`config.mk`:
```
export PLATFORM = asap7
export DESIGN_NAME = wb_arbiter
export DESIGN_NICKNAME = d
export VERILOG_FILES = /design/src/rtl/wb_arbiter_pkg.sv /design/src/rtl/wb_scoreboard.sv /design/src/rtl/wb_arbiter.sv
export SDC_FILE = /design/constraint.sdc
export NUM_CORES = 1
export LEC_CHECK = 0
export BUFFER_PORTS_ARGS = -buffer_cell BUFx2_ASAP7_75t_R
export CAP_MARGIN = 20
export CORE_MARGIN = 2.5
export CORE_UTILIZATION = 45
export CORNER = BC
export DETAILED_ROUTE_END_ITERATION = 16
export PLACE_DENSITY = 0.71
export SLEW_MARGIN = 40
export SYNTH_ARGS = -nofsm -noshare
export SYNTH_HDL_FRONTEND = slang
export SYNTH_SLANG_ARGS = --single-unit
```
`constraint.sdc`:
```
# times in ps, capacitances in fF
create_clock -name clk -period 560 [get_ports clk]
set_clock_uncertainty 20 [all_clocks]
set_input_delay 112 -clock clk [delete_from_list [all_inputs] [get_ports clk]]
set_output_delay 112 -clock clk [all_outputs]
set_load 0.5 [all_outputs]
```
`src/rtl/wb_arbiter_pkg.sv`:
```
// Shared cpu constants and types for the writeback path.
// Register-file geometry, requester indices and the writeback request bundle.
package wb_arbiter_pkg;

  localparam int REG_ADDR_W = 5;
  localparam int XLEN       = 32;
  localparam int NUM_REGS   = 32;

  localparam int REQ_ALU = 0;
  localparam int REQ_LSU = 1;

  typedef logic [REG_ADDR_W-1:0] reg_addr_t;
  typedef logic [XLEN-1:0]       xlen_t;

  typedef enum logic {
    LAST_ALU = 1'b0,
    LAST_LSU = 1'b1
  } last_e;

  typedef struct packed {
    logic      valid;
    reg_addr_t rd;
    xlen_t     data;
  } wb_req_t;

  function automatic logic nz(reg_addr_t a);
    return a != '0;
  endfunction

endpackage

```
`src/rtl/wb_scoreboard.sv`:
```
// Pending-writer scoreboard, one bit per architectural register.
// Set wins over clear on the same register; x0 is never pending.
module wb_scoreboard
  import wb_arbiter_pkg::*;
(
  input  logic      clk,
  input  logic      rstn,
  input  logic      set_en,
  input  reg_addr_t set_addr,
  input  logic      clr_en,
  input  reg_addr_t clr_addr,
  input  reg_addr_t rs1,
  input  reg_addr_t rs2,
  output logic      hazard
);

  logic [NUM_REGS-1:0] pend_q;
  logic [NUM_REGS-1:0] pend_d;

  // next scoreboard: clear the retiring writer, then mark the new one
  always_comb begin
    pend_d = pend_q;
    if (clr_en)
      pend_d[clr_addr] = 1'b0;
    if (set_en && nz(set_addr))
      pend_d[set_addr] = 1'b1;
    pend_d[0] = 1'b0;
  end

  // scoreboard register with synchronous active-low reset
  always_ff @(posedge clk) begin
    if (!rstn)
      pend_q <= '0;
    else
      pend_q <= pend_d;
  end

  // query the registered state only; same-cycle clears are not bypassed
  always_comb begin
    hazard = (nz(rs1) && pend_q[rs1])
          || (nz(rs2) && pend_q[rs2]);
  end

endmodule

```
`src/rtl/wb_arbiter.sv`:
```
// Two-requester writeback arbiter with round-robin tie break.
// Drives the register-file write port one cycle after each transfer.
module wb_arbiter
  import wb_arbiter_pkg::*;
#(
  parameter int NREQ = 2
) (
  input  logic                  clk,
  input  logic                  rstn,
  input  logic                  wb0_valid,
  input  logic [REG_ADDR_W-1:0] wb0_rd,
  input  logic [XLEN-1:0]       wb0_data,
  output logic                  wb0_ready,
  input  logic                  wb1_valid,
  input  logic [REG_ADDR_W-1:0] wb1_rd,
  input  logic [XLEN-1:0]       wb1_data,
  output logic                  wb1_ready,
  input  logic                  issue_valid,
  input  logic [REG_ADDR_W-1:0] issue_rd,
  input  logic [REG_ADDR_W-1:0] rs1,
  input  logic [REG_ADDR_W-1:0] rs2,
  output logic                  hazard,
  output logic                  rf_we,
  output logic [REG_ADDR_W-1:0] rf_waddr,
  output logic [XLEN-1:0]       rf_wdata
);

  wb_req_t         req [NREQ];
  logic [NREQ-1:0] ready;
  logic            xfer;
  reg_addr_t       g_rd;
  xlen_t           g_data;
  last_e           last_q;
  last_e           last_d;

  assign req[REQ_ALU] = '{valid: wb0_valid, rd: wb0_rd, data: wb0_data};
  assign req[REQ_LSU] = '{valid: wb1_valid, rd: wb1_rd, data: wb1_data};

  // grant: sole valid requester wins, ties go to the one not granted last
  always_comb begin
    ready = '0;
    if (rstn) begin
      unique case (1'b1)
        req[REQ_ALU].valid && req[REQ_LSU].valid: begin
          if (last_q == LAST_ALU)
            ready[REQ_LSU] = 1'b1;
          else
            ready[REQ_ALU] = 1'b1;
        end
        req[REQ_ALU].valid && !req[REQ_LSU].valid:
          ready[REQ_ALU] = 1'b1;
        !req[REQ_ALU].valid && req[REQ_LSU].valid:
          ready[REQ_LSU] = 1'b1;
        default: ;
      endcase
    end
  end

  assign wb0_ready = ready[REQ_ALU];
  assign wb1_ready = ready[REQ_LSU];
  assign xfer      = |ready;

  // route the granted request onto the write path
  always_comb begin
    g_rd   = req[REQ_ALU].rd;
    g_data = req[REQ_ALU].data;
    if (ready[REQ_LSU]) begin
      g_rd   = req[REQ_LSU].rd;
      g_data = req[REQ_LSU].data;
    end
  end

  // last-grant next state moves only on a completed transfer
  always_comb begin
    last_d = last_q;
    if (xfer)
      last_d = ready[REQ_LSU] ? LAST_LSU : LAST_ALU;
  end

  // last-grant register; reset makes the ALU win the first tie
  always_ff @(posedge clk) begin
    if (!rstn)
      last_q <= LAST_LSU;
    else
      last_q <= last_d;
  end

  // register-file write port; address/data hold when idle or rd=x0
  always_ff @(posedge clk) begin
    if (!rstn) begin
      rf_we    <= 1'b0;
      rf_waddr <= '0;
      rf_wdata <= '0;
    end else begin
      rf_we <= xfer && nz(g_rd);
      if (xfer && nz(g_rd)) begin
        rf_waddr <= g_rd;
        rf_wdata <= g_data;
      end
    end
  end

  wb_scoreboard u_sb (
    .clk      (clk),
    .rstn     (rstn),
    .set_en   (issue_valid),
    .set_addr (issue_rd),
    .clr_en   (xfer),
    .clr_addr (g_rd),
    .rs1      (rs1),
    .rs2      (rs2),
    .hazard   (hazard)
  );

endmodule
```
# == Word-level counts from Yosys, hierarchy flattened ==
# Cells that the tools add are included.
# op_classes
n_mux,18
bitwise,3
n_reduce_logical,17
n_lt_le_gt_ge,6
# ops
operator,n
2-to-1 mux 32 bit,3
bitwise AND 32 bit,1
inverter 32 bit,1
OR 32 bit,1
"< comparator 5 x 6 -> 1 bit, second input constant",4
nonzero test 5 bit,4
binary-select mux 1 bit (select 5 bit),2
demux 1 bit (select 5 bit),2
">= comparator 5 x 1 -> 1 bit, second input constant",2
logical AND 1 bit,9
2-to-1 mux 1 bit,7
2-to-1 mux 5 bit,1
case mux 1 bit (2 select lines),2
zero test 1 bit,2
2-to-1 mux 2 bit,1
OR reduction 2 bit,1
logical OR 1 bit,1
# word_totals
register_bits,71
output_inout_bits,41
elab_cells,50
input_bits,94

# == Longest topological paths before layout ==
# Gate-level depths: netlist of the first run.
# logic_depth
ltp_word,14
mapped_depth,9
mapped_depth_nobuf,7

# == Modules after synthesis ==
# From an unflattened synthesis of the first run, not the netlist that was laid out.
# unflattened
cells_unflattened,586
area_unflattened_um2,68.847
# modules_own_cells
mod,area_each_um2,n_inst,cells_each
wb_arbiter,34.861,1,285
wb_scoreboard,33.986,1,301

# == Worst setup path before layout of the first run ==
# Ideal clock, no wire load.
# synth_path
kind,input-to-output
startpoint,input port rs2[0]
endpoint,output port hazard
required_time_ps,428.0
arrival_ps,255.2
n_path_buf,1
cell_stages,7
slack_ps,172.8
cell_sequence,BUFx2 NAND2x1 OA211x2 OR3x1 OA211x2 OR3x1 AO221x1
# synth_via
elab_chain_len,4
word_cells_on_any_way,5
# synth_rtl
element,line,rtl
"start, declared",wb_arbiter.sv:21,"input logic [REG_ADDR_W-1:0] rs2,"
binary-select mux 1 bit (select 5 bit),wb_scoreboard.sv:41,|| (nz(rs2) && pend_q[rs2]);
2-to-1 mux 1 bit (not written as such),wb_scoreboard.sv:41,
logical AND 1 bit (*),wb_scoreboard.sv:41,
logical OR 1 bit (*),wb_scoreboard.sv:41,
"end, declared",wb_arbiter.sv:22,"output logic hazard,"
# Every way passes the cells marked *; elsewhere a longest branch is shown, timed or not. The select of a mux whose other input is x is not followed.

# == Final worst setup path of the first run ==
# Ends and elaborated chain as after synthesis.

==> results of run 1 <==
[cell type report]
type / instances / area, um2
clock buffer: 14 / 2.22
clock inverter: 2 / 0.175
fill: 761 / 62.0
inverter: 73 / 3.19
multi-input combinational: 373 / 36.6
sequential: 70 / 20.4
tap: 86 / 2.51
timing repair buffer: 138 / 10.1
[Yosys cell counts]
cell and count:
AO21x1 88, AND2x4 1, BUFx6f 2, AND4x1 19, OR3x1 19, NAND2x1 40
AO221x1 1, NAND2x2 1, OR4x1 4, OA211x2 67, INVx1 73, OAI21x1 1
BUFx12f 2, AOI21x1 37, AND2x2 39, DFFHQNx1 70, AO21x2 3, NOR2x1 3
AO22x1 1, AND3x1 23, OA21x2 24, BUFx2 32, BUFx4f 3, OR2x2 2
[layer usage]
layer  vias to the layer above  share of wire  GRT usage
M7                           -              0          0
M6                           0              0          0
M5                           0          0.065     0.0355
M4                          73           0.18     0.0642
M3                         312           0.42      0.124
M2                        2760           0.34      0.127
M1                        2156              -          -
[power by group through the flow]
stage               Sequential, mW  Combinational, mW  Clock (mW)
detailed placement           0.211              0.115           0
global route                 0.205              0.121       0.186
global placement             0.211              0.114           0
CTS                          0.205              0.115       0.180
floorplan                    0.210             0.0855           0
finish                       0.205              0.115       0.178
[flip-flops by register name, summed over array words and instances (netlist names)]
name and cells:
last_q 1, rf_waddr 5, rf_wdata 32, rf_we 1
u_sb.pend_q 31
[through the flow]
stage	hold slack, ps	total power, mW	std cells	setup WS, ps
floorplan	24.1	0.296	555	173
global placement	26.4	0.325	740	133
detailed placement	26.7	0.327	740	130
CTS	26.9	0.500	756	130
global route	28.5	0.511	756	125
finish	26.8	0.498	756	131
[tightest hold or removal path, cell delays in order, from the launching register on]
cell and delay [ps]:
DFFHQNx1 39, AO21x1 14, AOI21x1 7
[cell families after synthesis]
family / count (synthesis) / synth area share
AND/OR/NAND/NOR: 151 / 0.214
AO/OA/AOI/OAI: 222 / 0.360
flip-flops: 70 / 0.320
buffers and inverters: 112 / 0.105
[path summary, 6_finish.rpt]
path / to / slack (ps) / cells past startpoint
worst max-delay path: hazard / 131 / 8
worst min-delay path: u_sb.pend_q[6] / 27 / 2
worst max register to register: rf_wdata[9] / 279 / 6
worst min register to register: u_sb.pend_q[6] / 27 / 2
==> flow_metrics.py, run 1 <==
metrics = {
    "worst_setup_path": {
        "end_kind": "output pin",
        "worst-setup-path-type": "in -> out",
        "crit_chain": "BUFx2, NAND2x1, OA211x2, OR3x1, OA211x2, OR3x1, AO221x1, BUFx2",
        "timing.critical_path.from": "rs2[0]",
        "path_buf_inv": 2,
        "slowest_stage": "BUFx2",
        "rr_startpoint": "last_q",
        "cpLargestDelayFamily": "compound AO/OA/AOI/OAI gates",
        "cpPeakStageDelay_ps": 43,
        "startpoint_type": "input pin",
        "critPathMaxFanout": 30,
        "cp.arrival_ps": 297,
        "critPathRequiredTime_ps": 428,
    },
    "detailed_routing": {
        "vias": 5301,
        "wl_m2_um": 567,
        "wl_m4_um": 296,
        "drt_pass1_iterations": 4,
        "drt_iter0_markers": 131,
        "vias_per_cell": 7.01,
        "wl_m3_um": 711,
        "wire_per_inst_um": 2.23,
        "wirelength_mm": 1.69,
        "drc": 0,
        "ant_nets": 0,
    },
    "timing": {
        "hold_viol_final": 0,
        "worstMarginPinSlew_ps": 134,
        "fin_tns_setup_ps": 0,
        "rsz0062_at_grt": "no",
        "finalCriticalPeriod_ps": 429,
        "slew_headroom": 0.582,
        "timing.fmax_mhz": 2330,
        "drv_slew": 0,
        "fin_crit_sh": 0.766,
        "final-setup-viol-count": 0,
    },
    "power": {
        "comb_power_share": 0.231,
        "vdd_drop_max_uv": 2700,
        "netSwitchingPower_mw": 0.130,
        "switching_share": 0.262,
        "p_int_mw": 0.367,
        "power_frac_seq": 0.411,
        "p_leak_nw": 46.6,
        "power_density_nw_per_um2": 6610,
        "power.share.clock": 0.358,
    },
    "clocking": {
        "postCtsSetupBuffers": 0,
        "hold_buffers": 0,
        "cts_root_buf": "BUFx4",
        "cts_buffers": 9,
        "clockBufferDepth": 2,
        "clk_pin_slew_worst_paths_ps": 17,
        "cts_tree": "built",
        "cts_resized": 0,
        "clock-sinks": 70,
        "insertion_delay_ps": 47,
        "htree_levels": 3,
    },
    "floorplanning": {
        "start_util": 0.464,
        "die_x_um": 16.9,
        "die_area_um2": 286,
        "die_y_um": 16.9,
        "rows": 43,
        "io_pins": 135,
        "core_area_um2": 137,
    },
    "cells_and_area": {
        "post-route-util": 0.548,
        "final_cell_mix": "135 x BUFx2, 88 x AO21x1, 73 x INVx1",
        "syn2layout_area_growth_pct": 18.1,
        "fin_area_um2": 75.3,
        "drive_gt1_frac": 0.434,
        "antennaDiodeCount": 0,
        "final_common_cell": "BUFx2",
        "finalNetCount": 759,
    },
    "logic_synthesis": {
        "synth_top_area_frac": 0.320,
        "synth_cells": 555,
        "synth.top_cells.by_area": "DFFHQNx1 32%, OA211x2 12%, AO21x1 12%, AOI21x1 6.8%, NAND2x1 5.5%",
        "synth-seq-cells": 70,
        "synth_area_um2": 63.7,
        "synth.avg_cell_area_um2": 0.115,
        "yosysTopAreaCell": "DFFHQNx1",
        "ys_types": 24,
        "ys_seq_area_frac": 0.320,
        "synth_warnings": 1,
        "synth_nets": 649,
    },
    "hold_path": {
        "hold_class": "reg -> reg",
        "hp-start": "u_sb.pend_q[6]",
    },
    "placement": {
        "place_area_um2": 72.9,
        "hpwl_mm": 1.36,
        "portBuffers": 134,
        "place.gp.congestion": 0.591,
    },
    "global_route": {
        "grt_max_degree": 61,
        "grt.overflow.total": 0,
        "grt_usage": 0.0703,
        "grt_pass1_wl_mm": 2.55,
        "grt_pass1_vias": 5094,
    },
    "status": {
        "status": "finished, final reports clean",
    },
    "run": {
        "cap_violations": 0,
    },
}
(Power assumes the default switching activity.)
==> inputs of run 2 (changes only) <==
ABC_AREA = 1   (was default)
PLACE_DENSITY = 0.72   (was 0.71)
clock period = 345 ps   (was 560 ps; I/O delays follow)
==> run 2 against run 1 <==
Clock power rose by 17%. Register-to-register slack lost 210 ps. Sequential power is 64% higher. Hold slack got worse by 0.15 ps. Non-clock buffer count up 4. First-iteration DRC count shrank 18%. Combinational power increased by 100%. Critical path depth rose by 2. Count of clock-buffer cells in the layout rose by 1. Critical endpoint unchanged. Largest power group unchanged.
==> flow_metrics.py, run 2 <==
metrics = {
    "timing": {
        "fin_tns_setup_ps": 0,
        "hold_slack_ps": 26.7,
        "timing.fmax_mhz": 3220,
        "worstMarginPinSlew_ps": 161,
        "fin_crit_sh": 0.899,
        "slew_headroom": 0.496,
        "rsz0062_at_grt": "no",
        "final-setup-viol-count": 0,
        "finalCriticalPeriod_ps": 310,
        "drv_slew": 0,
        "hold_viol_final": 0,
    },
    "logic_synthesis": {
        "yosys_most_used_dff": "DFFHQNx1",
        "yosysTopAreaCell": "DFFHQNx1",
        "ys_seq_area_frac": 0.281,
        "synth_top_area_frac": 0.281,
        "synth_warnings": 1,
        "synth.avg_cell_area_um2": 0.113,
        "synth_cells": 641,
        "synthTopCellsByCount": "100 x INVx1, 83 x OAI21x1, 72 x AO21x1",
        "synth_area_um2": 72.6,
        "synth-seq-cells": 70,
        "synth.top_cells.by_area": "DFFHQNx1 28%, OAI21x1 13%, AO21x1 8.7%, NAND2x1 8.3%, AOI21x1 7.7%",
        "ys_types": 20,
        "synth_most_common_cell": "INVx1",
        "synthArstFlopShare": 0,
        "synth_nets": 735,
    },
    "detailed_routing": {
        "vias_per_cell": 6.47,
        "wirelength_mm": 1.73,
        "drc": 0,
        "drt_iter0_markers": 107,
        "wire_per_inst_um": 2.03,
        "drt_pass1_iterations": 3,
        "ant_nets": 0,
        "wl_m3_um": 749,
        "wl_m2_um": 581,
        "wl_m4_um": 285,
        "vias": 5514,
    },
    "global_route": {
        "grt_usage": 0.0666,
        "grt_pass1_vias": 5500,
        "grt_max_degree": 68,
        "grt.overflow.total": 0,
        "grt_pass1_wl_mm": 2.72,
    },
    "power": {
        "power.share.clock": 0.269,
        "p_int_mw": 0.535,
        "vdd_drop_max_uv": 2320,
        "p_leak_nw": 50.0,
        "power_frac_seq": 0.433,
        "comb_power_share": 0.298,
        "switching_share": 0.311,
        "power_density_nw_per_um2": 9240,
        "netSwitchingPower_mw": 0.241,
    },
    "worst_setup_path": {
        "critPathMaxFanout": 9,
        "crit_cells": 10,
        "startpoint_type": "input pin",
        "worst-setup-path-type": "in -> out",
        "worst_r2r_endpoint": "rf_wdata[30]",
        "crit_chain": "BUFx2, INVx1, NAND2x1, AO21x1, AOI21x1, OAI21x1, AOI21x1, NOR2x1, NAND2x1, BUFx2",
        "cpLargestDelayFamily": "buffers and inverters",
        "r2r_cells": 11,
        "slowest_stage": "INVx1",
        "r2r_slack_ps": 72,
        "critPathRequiredTime_ps": 256,
        "cpPeakStageDelay_ps": 38,
        "cp.arrival_ps": 221,
        "end_kind": "output pin",
        "rr_startpoint": "last_q",
        "path_buf_inv": 3,
    },
    "cells_and_area": {
        "syn2layout_area_growth_pct": 15.7,
        "largest_reg_flops": 32,
        "max_flop_register": "rf_wdata",
        "final_common_cell": "BUFx2",
        "final_cell_mix": "137 x BUFx2, 100 x INVx1, 83 x OAI21x1",
        "fin_cells": 852,
        "drive_gt1_frac": 0.314,
        "reg_top3": "rf_wdata x32, u_sb.pend_q x31, rf_waddr x5",
        "seqCellArea_um2": 20.4,
        "fill_cells": 833,
        "antennaDiodeCount": 0,
        "finalNetCount": 850,
        "multi_input_comb_area_um2": 44.2,
    },
    "placement": {
        "dp_cells": 837,
        "place.gp.congestion": 0.574,
        "portBuffers": 134,
        "hpwl_mm": 1.47,
    },
    "floorplanning": {
        "die_area_um2": 313,
        "rows": 46,
        "io_pins": 135,
        "start_util": 0.463,
        "die_x_um": 17.7,
        "core_area_um2": 157,
        "die_y_um": 17.7,
    },
    "clocking": {
        "insertion_delay_ps": 45,
        "postCtsSetupBuffers": 0,
        "clock-sinks": 70,
        "clk_pin_slew_worst_paths_ps": 15,
        "cts_resized": 0,
        "htree_levels": 3,
        "cts_tree": "built",
        "clockBufferDepth": 2,
        "cts_buffers": 9,
        "hold_buffers": 0,
        "cts_root_buf": "BUFx4",
    },
    "status": {
        "status": "finished, final reports clean",
    },
    "hold_path": {
        "hold_class": "in -> reg",
        "whs_path_depth": 3,
        "hp-start": "wb0_valid",
        "hold_end": "last_q",
    },
    "run": {
        "cap_violations": 0,
    },
}
-- run 2: area by class of cell --
type,instances,area share
Inverter,102,0.0535
Sequential cell,70,0.243
Tap cell,92,0.0319
Multi-Input combinational cell,431,0.526
Timing Repair Buffer,142,0.126
Clock buffer,15,0.0191
-- run 2: layer usage --
metal,GRT usage,share of wire,vias to the layer above
M2,0.119,0.34,2793
M7,0,0,-
M3,0.123,0.43,324
M6,0,0,4
M4,0.0551,0.16,98
M5,0.0320,0.066,10
M1,-,-,2285
-- run 2: power by group through the flow --
| stage | sequential [mW] | combinational, mW | clock (mW) |
|---|---|---|---|
| 6_report | 0.336 | 0.232 | 0.209 |
| 3_5_place_dp | 0.346 | 0.232 | 0 |
| 2_1_floorplan | 0.345 | 0.181 | 0 |
| 4_1_cts | 0.336 | 0.232 | 0.210 |
| 5_1_grt | 0.336 | 0.242 | 0.221 |
| 3_3_place_gp | 0.346 | 0.229 | 0 |
-- run 2: how the worst max path moves through the flow --
stage	start	to	slack (ps)
floorplan	rs2[0]	hazard	48
global placement	rstn	rf_wdata[22]	17
detailed placement	rstn	rf_wdata[28]	11
CTS	rs1[0]	hazard	35
global route	rs1[0]	hazard	25
finish	rs1[0]	hazard	35
-- run 2: kinds of logic after synthesis --
| logic type | synth area share |
|---|---|
| compound gates | 0.307 |
| buf+inv | 0.110 |
| flops | 0.281 |
| simple gates | 0.302 |
-- run 2: metrics by stage --
| step | instance area [um2] | total power, mW | setup slack (ps) | utilization |
|---|---|---|---|---|
| after floorplan | 72.6 | 0.526 | 47.7 | - |
| after global placement | 82.4 | 0.574 | 16.7 | 0.525 |
| after detailed placement | 82.4 | 0.577 | 11.0 | 0.525 |
| after CTS | 84.0 | 0.778 | 35.4 | 0.535 |
| after global routing | 84.0 | 0.799 | 25.3 | 0.535 |
| final | 84.0 | 0.776 | 34.9 | 0.535 |
-- run 2: worst register-to-register path: stages (launching register included) --
cell,delay [ps]
DFFHQNx1,41
INVx1,13
AOI21x1,19
NAND2x2,20
NAND2x1,13
NAND2x2,17
NOR2x1,14
INVx1,10
OAI21x1,9
BUFx3,41
AND2x2,41
NOR2x2,7
==> inputs of run 3 (changes only) <==
ABC_AREA = 0   (was 1)
ABC_CLOCK_PERIOD_IN_PS = 345   (was default)
CORE_ASPECT_RATIO = 0.5   (was default)
PLACE_DENSITY = 0.73   (was 0.72)
==> run 3 against run 2 <==
Sequential power down 1%. Critical path depth stayed put. Utilization grew 1.9 points. Via count fell by 3.2%. Global-route usage increased by 0.17 points. Routed wire length decreased by 1.7%. Critical endpoint unchanged.
==> flow_metrics.py, run 3 (synthesis gave the netlist of run 1 again) <==
metrics = {
    "cells_and_area": {
        "fin_cells": 737,
        "final_common_cell": "BUFx2",
        "final_cell_mix": "135 x BUFx2, 88 x AO21x1, 73 x INVx1",
        "post-route-util": 0.554,
        "syn2layout_area_growth_pct": 17.8,
        "fill_cells": 744,
        "max_flop_register": "rf_wdata",
        "largest_reg_flops": 32,
        "reg_top3": "rf_wdata x32, u_sb.pend_q x31, rf_waddr x5",
        "drive_gt1_frac": 0.440,
        "fin_area_um2": 75.1,
        "antennaDiodeCount": 0,
        "finalNetCount": 767,
        "seqCellArea_um2": 20.4,
        "multi_input_comb_area_um2": 36.6,
    },
    "power": {
        "total_power_mw": 0.785,
        "vdd_drop_max_uv": 2680,
        "p_leak_nw": 47.2,
        "power_density_nw_per_um2": 10500,
    },
    "floorplanning": {
        "start_util": 0.470,
        "die_area_um2": 293,
        "core_area_um2": 136,
        "die_y_um": 13.4,
        "io_pins": 135,
        "rows": 30,
        "die_x_um": 21.8,
    },
    "detailed_routing": {
        "ant_nets": 0,
        "drt_pass1_iterations": 4,
        "vias": 5336,
        "drt_iter0_markers": 121,
        "wire_per_inst_um": 2.31,
        "vias_per_cell": 7.24,
        "wirelength_mm": 1.70,
        "drc": 0,
    },
    "placement": {
        "place.gp.congestion": 0.542,
        "dp_cells": 722,
        "portBuffers": 134,
        "place_worst_setup_slack_ps": 13.2,
        "hpwl_mm": 1.36,
        "place_area_um2": 73.0,
    },
    "worst_setup_path": {
        "critPathMaxFanout": 17,
        "critPathRequiredTime_ps": 256,
        "worst-setup-path-type": "in -> out",
        "slowest_stage": "BUFx2",
        "crit_chain": "BUFx2, BUFx6f, BUFx3, NAND2x1, OA21x2, OR3x1, AND4x1, OR3x1, AO221x1, BUFx2",
        "startpoint_type": "input pin",
        "cp.arrival_ps": 242,
        "path_buf_inv": 4,
        "cpPeakStageDelay_ps": 25,
        "cpLargestDelayFamily": "buffers and inverters",
        "end_kind": "output pin",
    },
    "timing": {
        "finalWorstSetupSlack_ps": 13.6,
        "fin_tns_setup_ps": 0,
        "rsz0062_at_grt": "no",
        "fin_crit_sh": 0.961,
        "worstMarginPinSlew_ps": 119,
        "hold_viol_final": 0,
        "drv_slew": 0,
        "hold_slack_ps": 25.3,
        "final-setup-viol-count": 0,
        "finalCriticalPeriod_ps": 331,
        "timing.fmax_mhz": 3020,
        "slew_headroom": 0.629,
    },
    "clocking": {
        "cts_root_buf": "BUFx4",
        "postCtsSetupBuffers": 0,
        "cts_buffers": 9,
        "insertion_delay_ps": 46,
        "cts_tree": "built",
        "cts_resized": 0,
        "clock-sinks": 70,
        "clk_pin_slew_worst_paths_ps": 17,
        "hold_buffers": 0,
        "htree_levels": 3,
        "clockBufferDepth": 2,
    },
    "global_route": {
        "grt_pass1_vias": 4994,
        "grt.overflow.total": 0,
        "grt_usage": 0.0683,
        "grt_max_degree": 61,
        "grt_pass1_wl_mm": 2.61,
    },
    "hold_path": {
        "hold_class": "in -> reg",
    },
    "status": {
        "status": "finished, final reports clean",
    },
    "run": {
        "cap_violations": 0,
    },
}
==> run 3: changes by cell type in the layout (fill, tap and decap cells not counted), moves of 16 or more <==
cell / before / now
OAI21x1: 83 / 1
INVx1: 100 / 73
OA21x2: 7 / 24
AO21x1: 72 / 88
NAND2x1: 69 / 40
NOR2x1: 27 / 3
AND4x1: 0 / 19
NOR2x2: 33 / 0
OR3x1: 0 / 19
AND3x1: 44 / 23
OA211x2: 0 / 67
==> run 3: area by class of cell <==
class                   count  area share
clock buffers              14      0.0268
clock inverters             1    0.000971
inverters                  73      0.0425
multi-input cells         373       0.488
flip-flops and latches     70       0.272
well taps                  60      0.0233
repair buffers            146       0.146
==> run 3: worst reg2reg max path, stage by stage, from the launching register on <==
cell and delay (ps):
DFFHQNx1 55, OAI21x1 40, BUFx6f 26, AOI21x1 10
OR4x1 34, BUFx3 32, AO21x1 44, OA211x2 25
==> run 3: where the power goes <==
part	total, mW	internal [mW]	switching, mW
Combinational	0.190	0.100	0.0896
Sequential	0.332	0.326	0.00682
Clock	0.263	0.152	0.111
==> run 3: metal layers <==
| metal | GRT usage | vias to the layer above | routed length [um] |
|---|---|---|---|
| M6 | 0 | 0 | 0 |
| M2 | 0.134 | 2736 | 616 |
| M3 | 0.121 | 333 | 707 |
| M1 | - | 2171 | - |
| M7 | 0 | - | 0 |
| M5 | 0.0319 | 0 | 129 |
| M4 | 0.0513 | 96 | 250 |
==> run 3: worst paths after layout <==
kind | to | cells past startpoint | slack (ps) | startpoint
worst max register to register | rf_wdata[11] | 7 | 57 | last_q
worst max-delay path | hazard | 10 | 14 | rs2[0]
worst min register to register | u_sb.pend_q[4] | 2 | 26 | u_sb.pend_q[4]
worst min-delay path | last_q | 3 | 25 | wb0_valid
